===== config.mk =====
export PLATFORM = ihp-sg13g2
export DESIGN_NAME = imm_decode_stage
export DESIGN_NICKNAME = d
export VERILOG_FILES = /design/src/rtl/imm_decode_stage.sv
export SDC_FILE = /design/constraint.sdc
export NUM_CORES = 1
export LEC_CHECK = 0
export BUFFER_PORTS_ARGS = -buffer_cell sg13g2_buf_2
export CAP_MARGIN = 10
export CORE_MARGIN = 35
export CORE_UTILIZATION = 39
export CTS_BUF_LIST = sg13g2_buf_8
export DETAILED_ROUTE_END_ITERATION = 10
export PLACE_DENSITY_LB_ADDON = 0.25
export SYNTH_ARGS = -nofsm -noshare
export SYNTH_HDL_FRONTEND = slang
export SYNTH_SLANG_ARGS = --single-unit

===== constraint.sdc =====
create_clock -name clk -period 2.95 [get_ports clk]
set_clock_uncertainty 0.15 [all_clocks]
set_input_delay 0.295 -clock clk [delete_from_list [all_inputs] [get_ports clk]]
set_output_delay 0.295 -clock clk [all_outputs]
set_load 0.05 [all_outputs]

===== src/rtl/imm_decode_stage.sv =====
// RV32I decode slot: immediate/format decode into a main register plus a skid register.
// Optional ILLEGAL_OPCODE_TRAP_EN adds a registered out_illegal flag per entry.
module imm_decode_stage #(
    parameter int unsigned DATA_WIDTH = 32,
    parameter int unsigned ADDR_WIDTH = 32
) (
    input  logic                  clk,
    input  logic                  rst,
    input  logic                  flush,
    input  logic                  in_valid,
    output logic                  in_ready,
    input  logic [DATA_WIDTH-1:0] in_instr,
    input  logic [ADDR_WIDTH-1:0] in_pc,
    output logic                  out_valid,
    input  logic                  out_ready,
    output logic [DATA_WIDTH-1:0] out_instr,
    output logic [ADDR_WIDTH-1:0] out_pc,
    output logic [DATA_WIDTH-1:0] out_imm,
    output logic [2:0]            out_fmt
`ifdef ILLEGAL_OPCODE_TRAP_EN
    ,
    output logic                  out_illegal
`endif
);

    localparam logic [2:0] FMT_NONE = 3'd0;
    localparam logic [2:0] FMT_I    = 3'd1;
    localparam logic [2:0] FMT_S    = 3'd2;
    localparam logic [2:0] FMT_B    = 3'd3;
    localparam logic [2:0] FMT_U    = 3'd4;
    localparam logic [2:0] FMT_J    = 3'd5;

    typedef struct packed {
        logic [DATA_WIDTH-1:0] instr;
        logic [ADDR_WIDTH-1:0] pc;
        logic [DATA_WIDTH-1:0] imm;
        logic [2:0]            fmt;
`ifdef ILLEGAL_OPCODE_TRAP_EN
        logic                  illegal;
`endif
    } entry_t;

    entry_t dec;
    entry_t main_q;
    entry_t skid_q;
    logic   main_valid_q;
    logic   skid_valid_q;
    logic   accept;
    logic   pop;

    always_comb begin
        dec       = '0;
        dec.instr = in_instr;
        dec.pc    = in_pc;
        case (in_instr[6:2])
            5'b00000, 5'b00100, 5'b11001, 5'b11100: begin
                dec.fmt = FMT_I;
                dec.imm = {{20{in_instr[31]}}, in_instr[31:20]};
            end
            5'b01000: begin
                dec.fmt = FMT_S;
                dec.imm = {{20{in_instr[31]}}, in_instr[31:25], in_instr[11:7]};
            end
            5'b11000: begin
                dec.fmt = FMT_B;
                dec.imm = {{19{in_instr[31]}}, in_instr[31], in_instr[7], in_instr[30:25],
                           in_instr[11:8], 1'b0};
            end
            5'b01101, 5'b00101: begin
                dec.fmt = FMT_U;
                dec.imm = {in_instr[31:12], 12'h000};
            end
            5'b11011: begin
                dec.fmt = FMT_J;
                dec.imm = {{11{in_instr[31]}}, in_instr[31], in_instr[19:12], in_instr[20],
                           in_instr[30:21], 1'b0};
            end
            default: begin
                dec.fmt = FMT_NONE;
                dec.imm = '0;
            end
        endcase
`ifdef ILLEGAL_OPCODE_TRAP_EN
        case (in_instr[6:2])
            5'b00000, 5'b00011, 5'b00100, 5'b00101, 5'b01000, 5'b01100,
            5'b01101, 5'b11000, 5'b11001, 5'b11011, 5'b11100: dec.illegal = 1'b0;
            default: dec.illegal = 1'b1;
        endcase
        // A non-32-bit encoding has no RV32I immediate format.
        if (in_instr[1:0] != 2'b11) begin
            dec.illegal = 1'b1;
            dec.fmt     = FMT_NONE;
            dec.imm     = '0;
        end
`endif
    end

    assign in_ready = !skid_valid_q && !rst;
    assign accept   = in_valid && in_ready;
    assign pop      = main_valid_q && out_ready;

    always_ff @(posedge clk) begin
        if (rst) begin
            main_valid_q <= 1'b0;
            skid_valid_q <= 1'b0;
            main_q       <= '0;
            skid_q       <= '0;
        end else if (flush) begin
            main_valid_q <= 1'b0;
            skid_valid_q <= 1'b0;
        end else if (!main_valid_q || pop) begin
            // in_ready is low whenever the skid is full, so accept cannot coincide with a refill.
            if (skid_valid_q) begin
                main_q       <= skid_q;
                main_valid_q <= 1'b1;
                skid_valid_q <= 1'b0;
            end else if (accept) begin
                main_q       <= dec;
                main_valid_q <= 1'b1;
            end else begin
                main_valid_q <= 1'b0;
            end
        end else if (accept) begin
            skid_q       <= dec;
            skid_valid_q <= 1'b1;
        end
    end

    assign out_valid = main_valid_q;
    assign out_instr = main_q.instr;
    assign out_pc    = main_q.pc;
    assign out_imm   = main_q.imm;
    assign out_fmt   = main_q.fmt;
`ifdef ILLEGAL_OPCODE_TRAP_EN
    assign out_illegal = main_q.illegal;
`endif

endmodule


===== ihp-sg13g2_excerpts/config.mk =====
# From ihp-sg13g2/config.mk (excerpt)
# The design's config.mk overrides what is set with ?=.
export DONT_USE_CELLS += \
sg13g2_lgcp_1 \
sg13g2_sighold \
sg13g2_slgcp_1 \
sg13g2_dfrbp_2
export CORE_MARGIN ?= 17.5
export PLACE_DENSITY ?= 0.65
export MIN_ROUTING_LAYER    ?= Metal2
export MAX_ROUTING_LAYER    ?= Metal5

===== ihp-sg13g2_excerpts/tech.lef =====
# From ihp-sg13g2/lef/sg13g2_tech.lef (excerpt)
LAYER Metal2
  TYPE ROUTING ;
  DIRECTION VERTICAL ;
  PITCH 0.48 ;
  WIDTH 0.20 ;
END Metal2
LAYER Metal3
  TYPE ROUTING ;
  DIRECTION HORIZONTAL ;
  PITCH 0.42 ;
  WIDTH 0.20 ;
END Metal3
LAYER Metal4
  TYPE ROUTING ;
  DIRECTION VERTICAL ;
  PITCH 0.48 ;
  WIDTH 0.20 ;
END Metal4
LAYER Metal5
  TYPE ROUTING ;
  DIRECTION HORIZONTAL ;
  PITCH 0.42 ;
  WIDTH 0.20 ;
END Metal5
# From ihp-sg13g2/lef/sg13g2_stdcell.lef (excerpt)
SITE CoreSite
  CLASS CORE ;
  SIZE 0.48 BY 3.78 ;
END CoreSite

===== ihp-sg13g2_excerpts/setRC.tcl =====
# From ihp-sg13g2/setRC.tcl (excerpt)
# kohm/um and pF/um, for estimates until the routed wires are extracted.
set_layer_rc -layer Metal2 -resistance 2.53519E-03 -capacitance 1.69121E-04
set_layer_rc -layer Metal3 -resistance 1.54329E-03 -capacitance 1.82832E-04
set_layer_rc -layer Metal4 -resistance 6.31424E-04 -capacitance 1.66454E-04
set_layer_rc -layer Metal5 -resistance 6.84051E-04 -capacitance 8.57431E-05
set_wire_rc -signal -resistance 2.07259E-03 -capacitance 1.73072E-04
set_wire_rc -clock -resistance 2.48603E-03 -capacitance 1.44812E-04

===== ihp-sg13g2_excerpts/cells.lib =====
/* Excerpt of the cell library that the flow read, with its values unchanged. Cells: for some kinds
   of gate, the type with the most total area after synthesis (run 1). It also covers part of the
   worst setup path after synthesis (run 1). Some of that path's arcs have their delay table, with
   only the index points near the path's slews and loads. Where several tables fit an arc's edges,
   the slowest sets its delay; tables that set no delay on this path are left out. The other tables
   are samples, cut to their first index points. Other cells, attributes and tables are omitted. */
/* ihp-sg13g2/lib/sg13g2_stdcell_typ_1p20V_25C.lib */
library (sg13g2_stdcell_typ_1p20V_25C) {
  delay_model : table_lookup;
  capacitive_load_unit (1,pf);
  leakage_power_unit : "1pW";
  time_unit : "1ns";
  voltage_unit : "1V";
  nom_temperature : 25;
  nom_voltage : 1.2;
  operating_conditions (sg13g2_stdcell_typ_1p20V_25C) {
    process : 1;
    temperature : 25;
    voltage : 1.2;
  }
  power_lut_template (POWER_7x7ds1) {
    variable_1 : input_transition_time;
    variable_2 : total_output_net_capacitance;
  }
  lu_table_template (TIMING_DELAY_7x7ds1) {
    variable_1 : input_net_transition;
    variable_2 : total_output_net_capacitance;
  }
  power_lut_template (passive_POWER_7x1ds1) {
    variable_1 : input_transition_time;
  }
  cell (sg13g2_and2_1) {
    area : 9.072;
    pin (X) {
      direction : "output";
      function : "(A*B)";
      timing () {
        related_pin : "A";
        timing_sense : positive_unate;
        timing_type : combinational;
        cell_rise (TIMING_DELAY_7x7ds1) {
          index_1 ("0.3294, 0.6408");
          index_2 ("0.001, 0.0234");
          values ( \
            "0.149466, 0.222967", \
            "0.189275, 0.270038" \
          );
        }
      }
    }
    pin (A) {
      direction : "input";
      capacitance : 0.00254256;
      rise_capacitance : 0.00254437;
      fall_capacitance : 0.00254074;
    }
    pin (B) {
      direction : "input";
      capacitance : 0.00253612;
      rise_capacitance : 0.0025895;
      fall_capacitance : 0.00248274;
    }
  }
  cell (sg13g2_buf_2) {
    area : 9.072;
    pin (X) {
      direction : "output";
      function : "A";
      timing () {
        related_pin : "A";
        timing_sense : positive_unate;
        timing_type : combinational;
        cell_fall (TIMING_DELAY_7x7ds1) {
          index_1 ("0.0186, 0.0966");
          index_2 ("0.001, 0.0468, 0.078");
          values ( \
            "0.0610477, 0.122568, 0.157706", \
            "0.0973287, 0.160149, 0.195372" \
          );
        }
      }
    }
    pin (A) {
      direction : "input";
      capacitance : 0.00261926;
      rise_capacitance : 0.002663;
      fall_capacitance : 0.00257552;
    }
  }
  cell (sg13g2_dfrbpq_1) {
    area : 48.9888;
    cell_leakage_power : 510.516;
    pin (Q) {
      direction : "output";
      function : "IQ";
    }
    pin (CLK) {
      direction : "input";
      capacitance : 0.00276968;
      rise_capacitance : 0.00296935;
      fall_capacitance : 0.00253673;
      internal_power () {
        rise_power (passive_POWER_7x1ds1) {
          index_1 ("0.0186, 0.0966");
          values ( \
            "0.0110468, 0.0106605" \
          );
        }
      }
    }
    pin (D) {
      direction : "input";
      capacitance : 0.00141962;
      rise_capacitance : 0.00140953;
      fall_capacitance : 0.00142972;
    }
    pin (RESET_B) {
      direction : "input";
      capacitance : 0.00508666;
      rise_capacitance : 0.00509659;
      fall_capacitance : 0.00507838;
    }
    ff (IQ,IQN) {
      clear : "RESET_B'";
      clocked_on : "CLK";
      next_state : "D";
    }
  }
  cell (sg13g2_nand2_1) {
    area : 7.2576;
    cell_leakage_power : 81.2456;
    pin (Y) {
      direction : "output";
      function : "!(A*B)";
    }
    pin (A) {
      direction : "input";
      capacitance : 0.00288593;
      rise_capacitance : 0.00292764;
      fall_capacitance : 0.00284422;
    }
    pin (B) {
      direction : "input";
      capacitance : 0.00297812;
      rise_capacitance : 0.00309603;
      fall_capacitance : 0.0028602;
    }
  }
  cell (sg13g2_nand3_1) {
    area : 9.072;
    pin (Y) {
      direction : "output";
      function : "!(A*B*C)";
      timing () {
        related_pin : "A";
        timing_sense : negative_unate;
        timing_type : combinational;
        cell_rise (TIMING_DELAY_7x7ds1) {
          index_1 ("0.0186, 0.0966");
          index_2 ("0.001, 0.0234");
          values ( \
            "0.0256186, 0.0893872", \
            "0.0492942, 0.132368" \
          );
        }
      }
    }
    pin (A) {
      direction : "input";
      capacitance : 0.00287977;
      rise_capacitance : 0.00291574;
      fall_capacitance : 0.0028438;
    }
    pin (B) {
      direction : "input";
      capacitance : 0.00300949;
      rise_capacitance : 0.00311491;
      fall_capacitance : 0.00290407;
    }
    pin (C) {
      direction : "input";
      capacitance : 0.00297917;
      rise_capacitance : 0.00310025;
      fall_capacitance : 0.00285809;
    }
  }
  cell (sg13g2_nor3_2) {
    area : 16.3296;
    cell_leakage_power : 185.71;
    pin (Y) {
      direction : "output";
      function : "!(A+B+C)";
      internal_power () {
        related_pin : "C";
        rise_power (POWER_7x7ds1) {
          index_1 ("0.0186, 0.0966, 0.174");
          index_2 ("0.001, 0.0468");
          values ( \
            "0.00614623, 0.00696937", \
            "0.00595836, 0.0064926", \
            "0.00624392, 0.00629698" \
          );
        }
      }
    }
    pin (A) {
      direction : "input";
      capacitance : 0.00575969;
      rise_capacitance : 0.00569391;
      fall_capacitance : 0.00582547;
    }
    pin (B) {
      direction : "input";
      capacitance : 0.0057518;
      rise_capacitance : 0.00575015;
      fall_capacitance : 0.00575344;
    }
    pin (C) {
      direction : "input";
      capacitance : 0.00557185;
      rise_capacitance : 0.00574315;
      fall_capacitance : 0.00540054;
    }
  }
  cell (sg13g2_o21ai_1) {
    area : 9.072;
    pin (Y) {
      direction : "output";
      function : "!((A1+A2)*B1)";
      timing () {
        related_pin : "B1";
        timing_sense : negative_unate;
        timing_type : combinational;
        when : "(!A1 * A2)";
        cell_fall (TIMING_DELAY_7x7ds1) {
          index_1 ("0.0186, 0.0966, 0.174");
          index_2 ("0.001, 0.0234, 0.039");
          values ( \
            "0.0305325, 0.125421, 0.189685", \
            "0.0513187, 0.164905, 0.230136", \
            "0.0623565, 0.198658, 0.268314" \
          );
        }
      }
    }
    pin (A1) {
      direction : "input";
      capacitance : 0.00337155;
      rise_capacitance : 0.00346418;
      fall_capacitance : 0.00327892;
    }
    pin (A2) {
      direction : "input";
      capacitance : 0.0033406;
      rise_capacitance : 0.00352754;
      fall_capacitance : 0.00315366;
    }
    pin (B1) {
      direction : "input";
      capacitance : 0.00320963;
      rise_capacitance : 0.00329962;
      fall_capacitance : 0.00311964;
    }
  }
}

# Word-level counts from Yosys, hierarchy flattened
# Index checks and enable logic that the tools add are counted.
# word_totals
word_cells	40
out_inout_bits	101
regBits	200
inputBits	69
# classes
mux	5
n_eq_ne	8
reduce_logical	15
n_bitwise	2
# op_table
op	n
$mux 99	2
$pmux 35 s5	1
$eq 5x5->1 const B	4
$eq 5x3->1 const B	2
$eq 5x4->1 const B	2
$reduce_and 3->1	2
$logic_not 5->1	1
$reduce_or 2->1	2
$reduce_or 4->1	1
$logic_and 1x1->1	3
$logic_not 1->1	3
$reduce_or 3->1	1
$mux 1	2
$not 1->1	2
$reduce_bool 2->1	1
$logic_or 1x1->1	1

# Longest topological paths before layout
# Gate-level depths: netlist (run 1).
# depth
word_depth	5
mapped_depth	9
mapped_depth_nobuf	5

# Worst setup path after synthesis (run 1)
# No wires, ideal clock.
# synth_timing
kind	input-to-reg
start	in rst
end	reg main_q, in the netlist out_imm[11]
t_required_ps	2679
setup_time_ps	121
path_stages	7
setup_slack_ps	1523
arrival_ps	1156
path_buffers	3
cell_sequence	buf_8 buf_2 nor2_1 and2_1 buf_8 o21ai_1 nand3_1
# synth_between
elab_chain_len	5
# synth_lines
element	line_no	text
from (decl)	8	input logic rst,
$logic_not 1->1	98	assign in_ready = !skid_valid_q && !rst;
$logic_and 1x1->1	98	
named net in_ready	11	output logic in_ready,
$logic_and 1x1->1	99	assign accept = in_valid && in_ready;
$reduce_bool 2->1 (no line)	-	
$reduce_and 3->1 (no line)	-	
to (signal assigned)	114	main_q <= skid_q;
to (decl)	44	entry_t main_q;
# The timed path passes the listed nets, and every way through them passes these cells.
# A chain may end at the register's enable or synchronous reset.

# Worst setup path after layout (run 1)
# layout_timing
start	in rst
end	reg skid_q[59] (netlist bit)
# layout_between
elab_chain_len	4
# layout_lines
element	line_no	text
$logic_not 1->1	98	
$logic_and 1x1->1	98	
$logic_and 1x1->1	99	
$reduce_and 3->1 (no line)	-	
to (signal assigned)	107	skid_q <= '0;
to (signal assigned)	124	skid_q <= dec;
to (decl)	45	entry_t skid_q;
# Parallel ways exist; a longest one is shown, timed or not.

# The excerpt's cells in the synthesized netlist (run 1)
# synth_cells_by_type
lib_cell	n	area_um2
dfrbpq_1	200	9797.8
nor3_2	82	1339.0
nand2_1	174	1262.8
o21ai_1	88	798.3
nand3_1	24	217.7
and2_1	19	172.4
buf_2	18	163.3
other types (30)	500	5862.0
total	1105	19613.4

# Slew, load and delay along the worst setup path after synthesis (run 1)
# No wires, ideal clock.
# synth_path_start
kind	input-to-reg
port_arrival_ns	0.2950
# synth_arcs
lib_cell	arc	edge_in_out	input_transition_ns	output_load_pF	cell_delay_ns
buf_8	A -> X	fall -> fall	0.0000	0.0213	0.0613
buf_2	A -> X	fall -> fall	0.0229	0.0241	0.0942
nor2_1	B -> Y	fall -> rise	0.0493	0.0525	0.3498
and2_1	A -> X	rise -> rise	0.4414	0.0087	0.1900
buf_8	A -> X	rise -> rise	0.0605	0.0297	0.0875
o21ai_1	B1 -> Y	rise -> fall	0.0300	0.0028	0.0416
nand3_1	A -> Y	fall -> rise	0.0498	0.0014	0.0364
# synth_path_end
arrival_ns	1.1558
t_required_ns	2.6786
setup_slack_ns	1.5228

==> results of run 1 <==
## metal layers
metal   vias up  share of wire  GRT usage
Metal1     4671              -          -
Metal2     3859           0.51      0.151
Metal3       72           0.47      0.112
Metal4        0          0.017          0
Metal5        -              0          0
## cell usage in the layout, fill, tap and decap left out, drive strengths merged
cell / n
a21o: 1
a21oi: 114
a221oi: 13
a22oi: 8
and2: 19
and3: 1
and4: 1
buf: 351
dfrbpq: 200
dlygate4sd3: 41
inv: 28
mux2: 44
nand2: 180
nand2b: 14
nand3: 24
nand3b: 1
nand4: 13
nor2: 148
nor2b: 10
nor3: 90
nor4: 8
o21ai: 88
or2: 1
or3: 1
tiehi: 200
xor2: 1
## through the flow
step                area, um2  cells  utilization  worst slack [ns]  hold slack, ns
finish                  23600   1600        0.481             0.810          0.0277
global route            23600   1600        0.481             0.680         0.00147
CTS                     23600   1599        0.480             0.814        0.000434
detailed placement      21700   1502        0.442             0.856           0.127
global placement        21700   1502        0.442             0.885           0.126
floorplan               21100   1304            -              1.52           0.124
## cell families (layout without fill, tap and decap cells)
kind of cell	after synthesis	after routing	share of synthesized area
compound gates	224	224	0.114
xor+xnor	1	1	0.000740
buf+inv	124	420	0.0989
flops	200	200	0.500
mux	44	44	0.0407
other cells	1	200	0.000370
simple gates	511	511	0.246
## critical path, cell delays in order
cell	delay, ns
dlygate4sd3_1	0.35
buf_2	0.11
buf_1	0.14
buf_1	0.22
buf_1	0.26
buf_1	0.26
buf_1	0.22
buf_1	0.23
a21oi_1	0.07
## registers in the layout, summed over array words and instances, names as in the netlist
signal / flops
skid_q: 99
out_instr: 32
skid_valid_q: 1
out_valid: 1
out_imm: 32
out_pc: 32
out_fmt: 3
## final cells by class
class | instances | share of cell area
clock buffers | 49 | 0.0489
multi-input cells | 780 | 0.333
clock inverters | 8 | 0.00184
tie cells | 200 | 0.0615
flip-flops and latches | 200 | 0.415
repair buffers | 343 | 0.135
inverters | 20 | 0.00492
## power groups by stage
stage / sequential [mW] / clock (mW) / combinational (mW)
6_report: 3.78 / 2.02 / 0.509
3_3_place_gp: 3.81 / 0 / 0.472
4_1_cts: 3.78 / 2.06 / 0.512
3_5_place_dp: 3.81 / 0 / 0.476
2_1_floorplan: 3.90 / 0 / 0.266
5_1_grt: 3.78 / 2.17 / 0.558
## path summary, 6_finish.rpt
kind	from	to	slack [ns]
min reg2reg	out_imm[24]$_SDFFE_PP0P_	out_imm[24]$_SDFFE_PP0P_	0.13
max reg2reg	skid_valid_q$_SDFFE_PP0P_	out_pc[27]$_SDFFE_PP0P_	1.06
max	rst	skid_q[59]$_SDFFE_PP0P_	0.81
min	in_instr[5]	skid_q[72]$_SDFFE_PP0P_	0.03
==> flow_summary_export.csv, run 1 <==
group,metric,value,unit
route,wl_metal3,20300,um
route,metal2Wirelength,22000,um
sta,max_freq,467,MHz
power,vdd_ir_drop_max,5.36,mV
sta,hold_violations,0,
worst_setup_path,cp.arrival,2.17,ns
power,powerDensity,267,nW/um2
power,p_switching,1.15,mW
cells_and_area,drive_above_1_share,0.219,
placement,dp_hpwl,34400,um
synthesis,yosysSeqAreaShare,0.500,
floorplanning,die_y,294,um
sta,fin_crit,2.14,ns
cells_and_area,regArea,9800,um2
cts,cts_root_buffer,"buf_8",
global_route,grt_max_degree,17,
global_route,track_usage,0.0650,
worst_setup_path,critPathCaptureType,"flip-flop",
floorplanning,core,49100,um2
sta,finalSetupViolations,0,
power,internal_power,5.16,mW
run,cap_violations,0,
cells_and_area,final.fill_count,2963,
power,power.total,6.31,mW
floorplanning,dieWidth,294,um
cts,htree_levels,5,
cts,cts_setup_buffers,0,
cts,numClockSinks,200,
power,p_sw_frac,0.182,
sta,fin_setup_tns,0,ns
power,total_leakage_power,1700,nW
cells_and_area,final_nets,1663,
route,vias,8602,
synthesis,synth.top_cell.area_share,0.500,
global_route,grt_overflow,0,
route,wl_per_cell,26.9,um
cells_and_area,antenna_cells,0,
placement,place.gp.congestion,0.530,
global_route,grt_pass1_wl,65000,um
worst_setup_path,start_kind,"input pin",
hold_path,holdPathStages,3,
sta,fin_crit_sh,0.725,
sta,relSlewSlack,0.880,
sta,grt_setup_unrepaired,"no",
cts,cts_resized,0,
route,wl_metal4,739,um
sta,slew_violations,0,
power,comb_power_share,0.081,
cts,cts_tree,"built",
synthesis,yosysMostFrequentCell,"dfrbpq_1",
placement,numPortBuffers,169,
cells_and_area,multi_input_area,7870,um2
power,seqPwrFrac,0.599,
worst_setup_path,worstSetupPathType,"in -> reg",
synthesis,synthFlopType,"dfrbpq_1",
synthesis,netlist_instances,1105,
floorplanning,die_area,86600,um2
worst_setup_path,r2r_cells,8,
synthesis,synth_area,19600,um2
route,drtAntennaViolNets,0,
cts,cts_inserted_buffers,49,
floorplanning,io_pins,170,
synthesis,synth_area_leaders,"dfrbpq_1, nor3_2, nand2_1, nor2_1, a21oi_1",
cts,path_clk_slew,0.03,ns
route,drt_wl_total,43100,um
global_route,antenna_found_initial,0,
cts,cts_buffer_depth,3,
synthesis,synth_cell_type_count,37,
route,drt-pass1-iter-count,4,
power,p_clk_frac,0.321,
floorplanning,rows,58,
cells_and_area,area_delta_synth_final,20.4,%
cts,holdBufCountCts,40,
synthesis,synthTopCellsByCount,"dfrbpq_1, nand2_1, nor2_1",
worst_setup_path,worst_ep_required_time,2.98,ns
route,viasPerCell,5.38,
sta,tightest_slew,0.301,ns
synthesis,synth_warnings,1,
route,drc_errors,0,
route,drt-initial-drc-count,261,
floorplanning,initial_core_util,0.399,
worst_setup_path,path_max_fanout,8,
synthesis,synth_seq_cells,200,
synthesis,yosys.area.top_type,"dfrbpq_1",
global_route,grt_pass1_vias,9266,
synthesis,synth_area_per_cell,17.7,um2
sta,fanout_violations,1,
cts,worstSkewPairLatency,0.31,ns
floorplanning,tapCellCount,0,
outcome,violations,"fanout limit",
hold_path,min_path_type,"in -> reg",
outcome,outcome,"finished with violations",
Note: power is estimated with default switching activity, not from simulation.
==> run 2, diff against run 1 <==
==> constraint.sdc (replaced) <==
create_clock -name clk -period 1.8 [get_ports clk]
set_clock_uncertainty 0.15 [all_clocks]
set_input_delay 0.18 -clock clk [delete_from_list [all_inputs] [get_ports clk]]
set_output_delay 0.18 -clock clk [all_outputs]
set_load 0.05 [all_outputs]
==> run 2 against run 1 <==
The run still ends with fanout limit unresolved. Sequential power increased by 64%. Via count increased by 1.8%. Clock power increased by 63%. Wire length increased by 2.4%. Critical path type unchanged.
==> flow_summary_export.csv, run 2 (synthesis gave the netlist of run 1 again) <==
group,metric,value,unit
route,drt_wl_total,44100,um
worst_setup_path,worst_ep_required_time,1.84,ns
sta,fin_crit,1.66,ns
sta,grt_setup_unrepaired,"no",
global_route,grt_overflow,0,
worst_setup_path,path_buf_inv,5,
cells_and_area,area_delta_synth_final,23.6,%
floorplanning,dieWidth,294,um
cts,cts_setup_buffers,0,
placement,place.gp.congestion,0.532,
cells_and_area,fin_util,0.493,
power,total_leakage_power,1680,nW
route,drc_errors,0,
cells_and_area,largest_reg_flops,99,
global_route,antenna_found_initial,0,
worst_setup_path,critPathCaptureType,"flip-flop",
cts,cts_resized,0,
global_route,grt_max_degree,17,
route,wl_per_cell,26.8,um
sta,max_freq,601,MHz
cts,cts_root_buffer,"buf_8",
cts,htree_levels,5,
hold_path,min_path_type,"reg -> reg",
global_route,track_usage,0.0672,
cells_and_area,mostFrequentLayoutCells,"dfrbpq_1, tiehi, buf_2",
cells_and_area,regMostFlops,"skid_q",
cts,numClockSinks,200,
sta,fin_crit_sh,0.924,
route,drt-pass1-iter-count,4,
worst_setup_path,path_max_fanout,8,
placement,dp_hpwl,35300,um
sta,fin_setup_tns,0,ns
route,drt-initial-drc-count,277,
cells_and_area,final_area,24200,um2
route,drtAntennaViolNets,0,
cells_and_area,drive_above_1_share,0.222,
sta,fanout_violations,1,
cts,path_clk_slew,0.03,ns
cells_and_area,antenna_cells,0,
worst_setup_path,path_delay_family,"buffers and inverters",
route,viasPerCell,5.33,
floorplanning,rows,58,
worst_setup_path,cp_slowest_cell,"dlygate4sd3_1",
sta,hold_violations,0,
floorplanning,tapCellCount,0,
power,vdd_ir_drop_max,8.13,mV
run,cap_violations,0,
cells_and_area,final_nets,1706,
cts,holdBufCountCts,69,
route,vias,8761,
worst_setup_path,worstSetupPathType,"in -> reg",
floorplanning,die_area,86600,um2
cts,worstSkewPairLatency,0.31,ns
global_route,grt_pass1_wl,67300,um
worst_setup_path,start_kind,"input pin",
placement,numPortBuffers,169,
sta,finalSetupViolations,0,
cells_and_area,final.fill_count,2903,
sta,tightest_slew,0.292,ns
worst_setup_path,cp.arrival,1.70,ns
cts,cts_inserted_buffers,49,
cts,cts_tree,"built",
outcome,outcome,"finished with violations",
power,powerDensity,427,nW/um2
sta,slew_violations,0,
cts,cts_buffer_depth,3,
floorplanning,io_pins,170,
worst_setup_path,crit_chain,"dlygate4sd3_1 > buf_2 > buf_1 > nor2_2 > a22oi_1 > o21ai_1 > buf_2 > buf_1 > a221oi_1 > o21ai_1",
floorplanning,core,49100,um2
worst_setup_path,slowest_delay,0.37,ns
outcome,violations,"fanout limit",
sta,fin_hold_ws,0.137,ns
placement,dpl_cell_area,21900,um2
sta,relSlewSlack,0.884,
floorplanning,initial_core_util,0.399,
global_route,grt_pass1_vias,9605,
floorplanning,die_y,294,um
==> run 2: stage by stage <==
stage	worst slack, ns	total power [mW]	cells
after floorplan	0.466	6.83	1304
after global placement	0.231	7.03	1517
after detailed placement	0.201	7.04	1517
after CTS	0.164	10.4	1643
after global routing	0.0411	10.7	1643
final	0.137	10.4	1643
==> run 2: power breakdown <==
| group | total, mW | internal, mW | switching [mW] |
|---|---|---|---|
| clock network | 3.29 | 2.01 | 1.28 |
| logic | 0.881 | 0.322 | 0.559 |
| registers | 6.19 | 6.15 | 0.0370 |
==> run 2: path summary, 6_finish.rpt <==
check | start | endpoint | slack, ns | depth (start not counted)
max | in_instr[6] | out_imm[24]$_SDFFE_PP0P_ | 0.14 | 10
min | out_imm[22]$_SDFFE_PP0P_ | out_imm[22]$_SDFFE_PP0P_ | 0.14 | 2
max reg2reg | skid_valid_q$_SDFFE_PP0P_ | out_pc[22]$_SDFFE_PP0P_ | 0.25 | 7
min reg2reg | out_imm[22]$_SDFFE_PP0P_ | out_imm[22]$_SDFFE_PP0P_ | 0.14 | 2
==> run 2: cell type report <==
class / count / area (um2) / share of cell area
repair buffers: 386 / 3810 / 0.157
inverters: 20 / 116 / 0.00479
flip-flops and latches: 200 / 9800 / 0.404
clock buffers: 49 / 1160 / 0.0477
tie cells: 200 / 1450 / 0.0599
multi-input cells: 780 / 7870 / 0.325
clock inverters: 8 / 43.5 / 0.00180
==> run 2: layer usage <==
metal | part of all wire | wire length, um | GRT usage
Metal5 | 0 | 0 | 0
Metal4 | 0.011 | 490 | 0
Metal3 | 0.47 | 20700 | 0.115
Metal2 | 0.52 | 22800 | 0.157
==> run 2: worst register-to-register path: cells and delay by family (launching register included) <==
family / cells / stage delay, ns
flip-flops: 1 / 0.24
AND/OR/NAND/NOR: 2 / 0.17
AO/OA/AOI/OAI: 1 / 0.21
buffers and inverters: 4 / 0.64
==> run 3, diff against run 2 <==
--- a/config.mk
+++ b/config.mk
@@ -8,7 +8,7 @@
 export BUFFER_PORTS_ARGS = -buffer_cell sg13g2_buf_2
 export CAP_MARGIN = 10
 export CORE_MARGIN = 35
-export CORE_UTILIZATION = 39
+export CORE_UTILIZATION = 40
 export CTS_BUF_LIST = sg13g2_buf_8
 export DETAILED_ROUTE_END_ITERATION = 10
 export PLACE_DENSITY_LB_ADDON = 0.25
==> run 3 against run 2 <==
The flow still finishes with violations (fanout limit). Clock-buffer cell count stayed put. Clock power hardly changed. Total power up 0.10%. Core utilization up 1.6 points. Final area is essentially flat. Flip-flop and latch count is the same. Combinational power rose by 1%. Largest cell class unchanged. Highest routed layer unchanged.
==> flow_summary_export.csv, run 3 (synthesis gave the netlist of run 1 again) <==
group,metric,value,unit
sta,relSlewSlack,0.892,
worst_setup_path,reg2reg_slack,0.18,ns
sta,fanout_violations,1,
route,viasPerCell,5.37,
cts,worstSkewPairLatency,0.31,ns
cells_and_area,antenna_cells,0,
worst_setup_path,crit_top_cell,"buf_1",
route,drt-pass1-iter-count,4,
global_route,grt_overflow,0,
floorplanning,rows,57,
outcome,violations,"fanout limit",
worst_setup_path,cp_slowest_cell,"dlygate4sd3_1",
floorplanning,io_pins,170,
placement,numPortBuffers,169,
cells_and_area,final.fill_count,2729,
hold_path,whs_endpoint,"skid_q[71]$_SDFFE_PP0P_",
cts,path_clk_slew,0.03,ns
sta,tightest_slew,0.271,ns
sta,grt_setup_unrepaired,"no",
floorplanning,dieWidth,291,um
run,cap_violations,0,
worst_setup_path,reg2reg_from,"skid_valid_q$_SDFFE_PP0P_",
sta,fin_crit,1.69,ns
global_route,grt_pass1_wl,65900,um
worst_setup_path,path_max_fanout,8,
cells_and_area,regMostFlops,"skid_q",
cts,cts_root_buffer,"buf_8",
route,vias,8782,
global_route,grt_pass1_vias,9495,
power,p_clk_frac,0.317,
floorplanning,die_y,291,um
worst_setup_path,r2r_end,"out_pc[13]$_SDFFE_PP0P_",
floorplanning,die_area,84900,um2
worst_setup_path,worstSetupPathType,"in -> reg",
placement,dpl_cell_area,22000,um2
worst_setup_path,crit_chain,"dlygate4sd3_1 > buf_2 > buf_1 > buf_1 > buf_1 > buf_1 > nor3_2",
cts,cts_buffer_depth,3,
worst_setup_path,slowest_delay,0.37,ns
global_route,track_usage,0.0665,
hold_path,hp-start,"in_instr[4]",
power,p_sw_frac,0.181,
cells_and_area,final_area,24300,um2
power,powerDensity,427,nW/um2
route,drt-initial-drc-count,413,
route,drtAntennaViolNets,0,
power,seqPwrFrac,0.597,
floorplanning,core,47700,um2
cells_and_area,area_delta_synth_final,23.7,%
sta,fin_setup_tns,0,ns
power,p_switching,1.88,mW
power,vdd_ir_drop_max,8.32,mV
worst_setup_path,critPathCaptureType,"flip-flop",
floorplanning,initial_core_util,0.411,
sta,finalSetupViolations,0,
outcome,outcome,"finished with violations",
cts,cts_setup_buffers,0,
cells_and_area,mostFrequentLayoutCells,"dfrbpq_1, tiehi, buf_2",
power,comb_power_share,0.086,
power,total_leakage_power,1600,nW
power,power.total,10.4,mW
cells_and_area,drive_above_1_share,0.228,
cells_and_area,final_nets,1699,
placement,place.gp.congestion,0.516,
floorplanning,tapCellCount,0,
hold_path,min_path_type,"in -> reg",
global_route,antenna_found_initial,0,
sta,hold_violations,0,
sta,slew_violations,0,
sta,max_freq,592,MHz
sta,fin_crit_sh,0.938,
route,wl_per_cell,26.6,um
hold_path,holdPathStages,4,
worst_setup_path,cp.arrival,1.72,ns
cts,cts_inserted_buffers,49,
cts,htree_levels,5,
global_route,grt_max_degree,17,
worst_setup_path,start_kind,"input pin",
power,internal_power,8.49,mW
cts,numClockSinks,200,
placement,dp_hpwl,34700,um
worst_setup_path,worst_ep_required_time,1.83,ns
cts,cts_tree,"built",
worst_setup_path,r2r_cells,7,
route,drc_errors,0,
cells_and_area,largest_reg_flops,99,
route,drt_wl_total,43400,um
run 3: worst max path at each step:
| stage | slack (ns) | depth (start not counted) | end | from |
|---|---|---|---|---|
| 3_3_place_gp | 0.18 | 7 | skid_q[59]$_SDFFE_PP0P_ | out_valid$_SDFFE_PP0P_ |
| 4_1_cts | 0.13 | 7 | out_pc[9]$_SDFFE_PP0P_ | rst |
| 5_1_grt | 0.01 | 7 | out_pc[9]$_SDFFE_PP0P_ | rst |
| 2_1_floorplan | 0.47 | 7 | skid_q[0]$_SDFFE_PP0P_ | out_valid$_SDFFE_PP0P_ |
| 6_report | 0.11 | 7 | out_pc[9]$_SDFFE_PP0P_ | rst |
| 3_5_place_dp | 0.19 | 6 | out_pc[9]$_SDFFE_PP0P_ | rst |
run 3: worst max-delay path: cells and delay by family:
kind | cells | cell delay, ns
buffers and inverters | 6 | 1.45
and+or+nand+nor | 1 | 0.08
run 3: what timing repair did:
action | 4_1_cts | 5_1_grt
resized for setup | 0 | 1
hold endpoints to repair | 88 | 0
endpoints found under the setup margin | 0 | 2
hold buffers | 68 | 0
run 3: final cells by class:
class | count | area (um2) | area share
clock buffer | 49 | 1160 | 0.0476
multi-input combinational | 780 | 7870 | 0.324
clock inverter | 8 | 43.5 | 0.00179
inverter | 20 | 116 | 0.00478
sequential | 200 | 9800 | 0.404
timing repair buffer | 379 | 3840 | 0.158
tie | 200 | 1450 | 0.0598
run 3: power groups by stage:
stage	clock network, mW	logic, mW	registers (mW)
final	3.29	0.890	6.19
after global routing	3.52	0.969	6.19
after CTS	3.35	0.892	6.19
after detailed placement	0	0.795	6.25
after global placement	0	0.789	6.24
after floorplan	0	0.435	6.40
run 3: metal layers:
layer	up-vias	GRT usage	wire, um
Metal2	3952	0.154	22300
Metal5	-	0	0
Metal4	0	0	505
Metal3	91	0.115	20600
Metal1	4739	-	-
run 3: metrics by stage:
step	worst slack [ns]	std cells	hold WS [ns]	util
after global routing	0.00972	1636	0.0343	0.509
after detailed placement	0.188	1511	0.127	0.461
final	0.112	1636	0.0479	0.509
after global placement	0.180	1511	0.124	0.461
after CTS	0.128	1636	0.0211	0.509
after floorplan	0.466	1304	0.0881	-
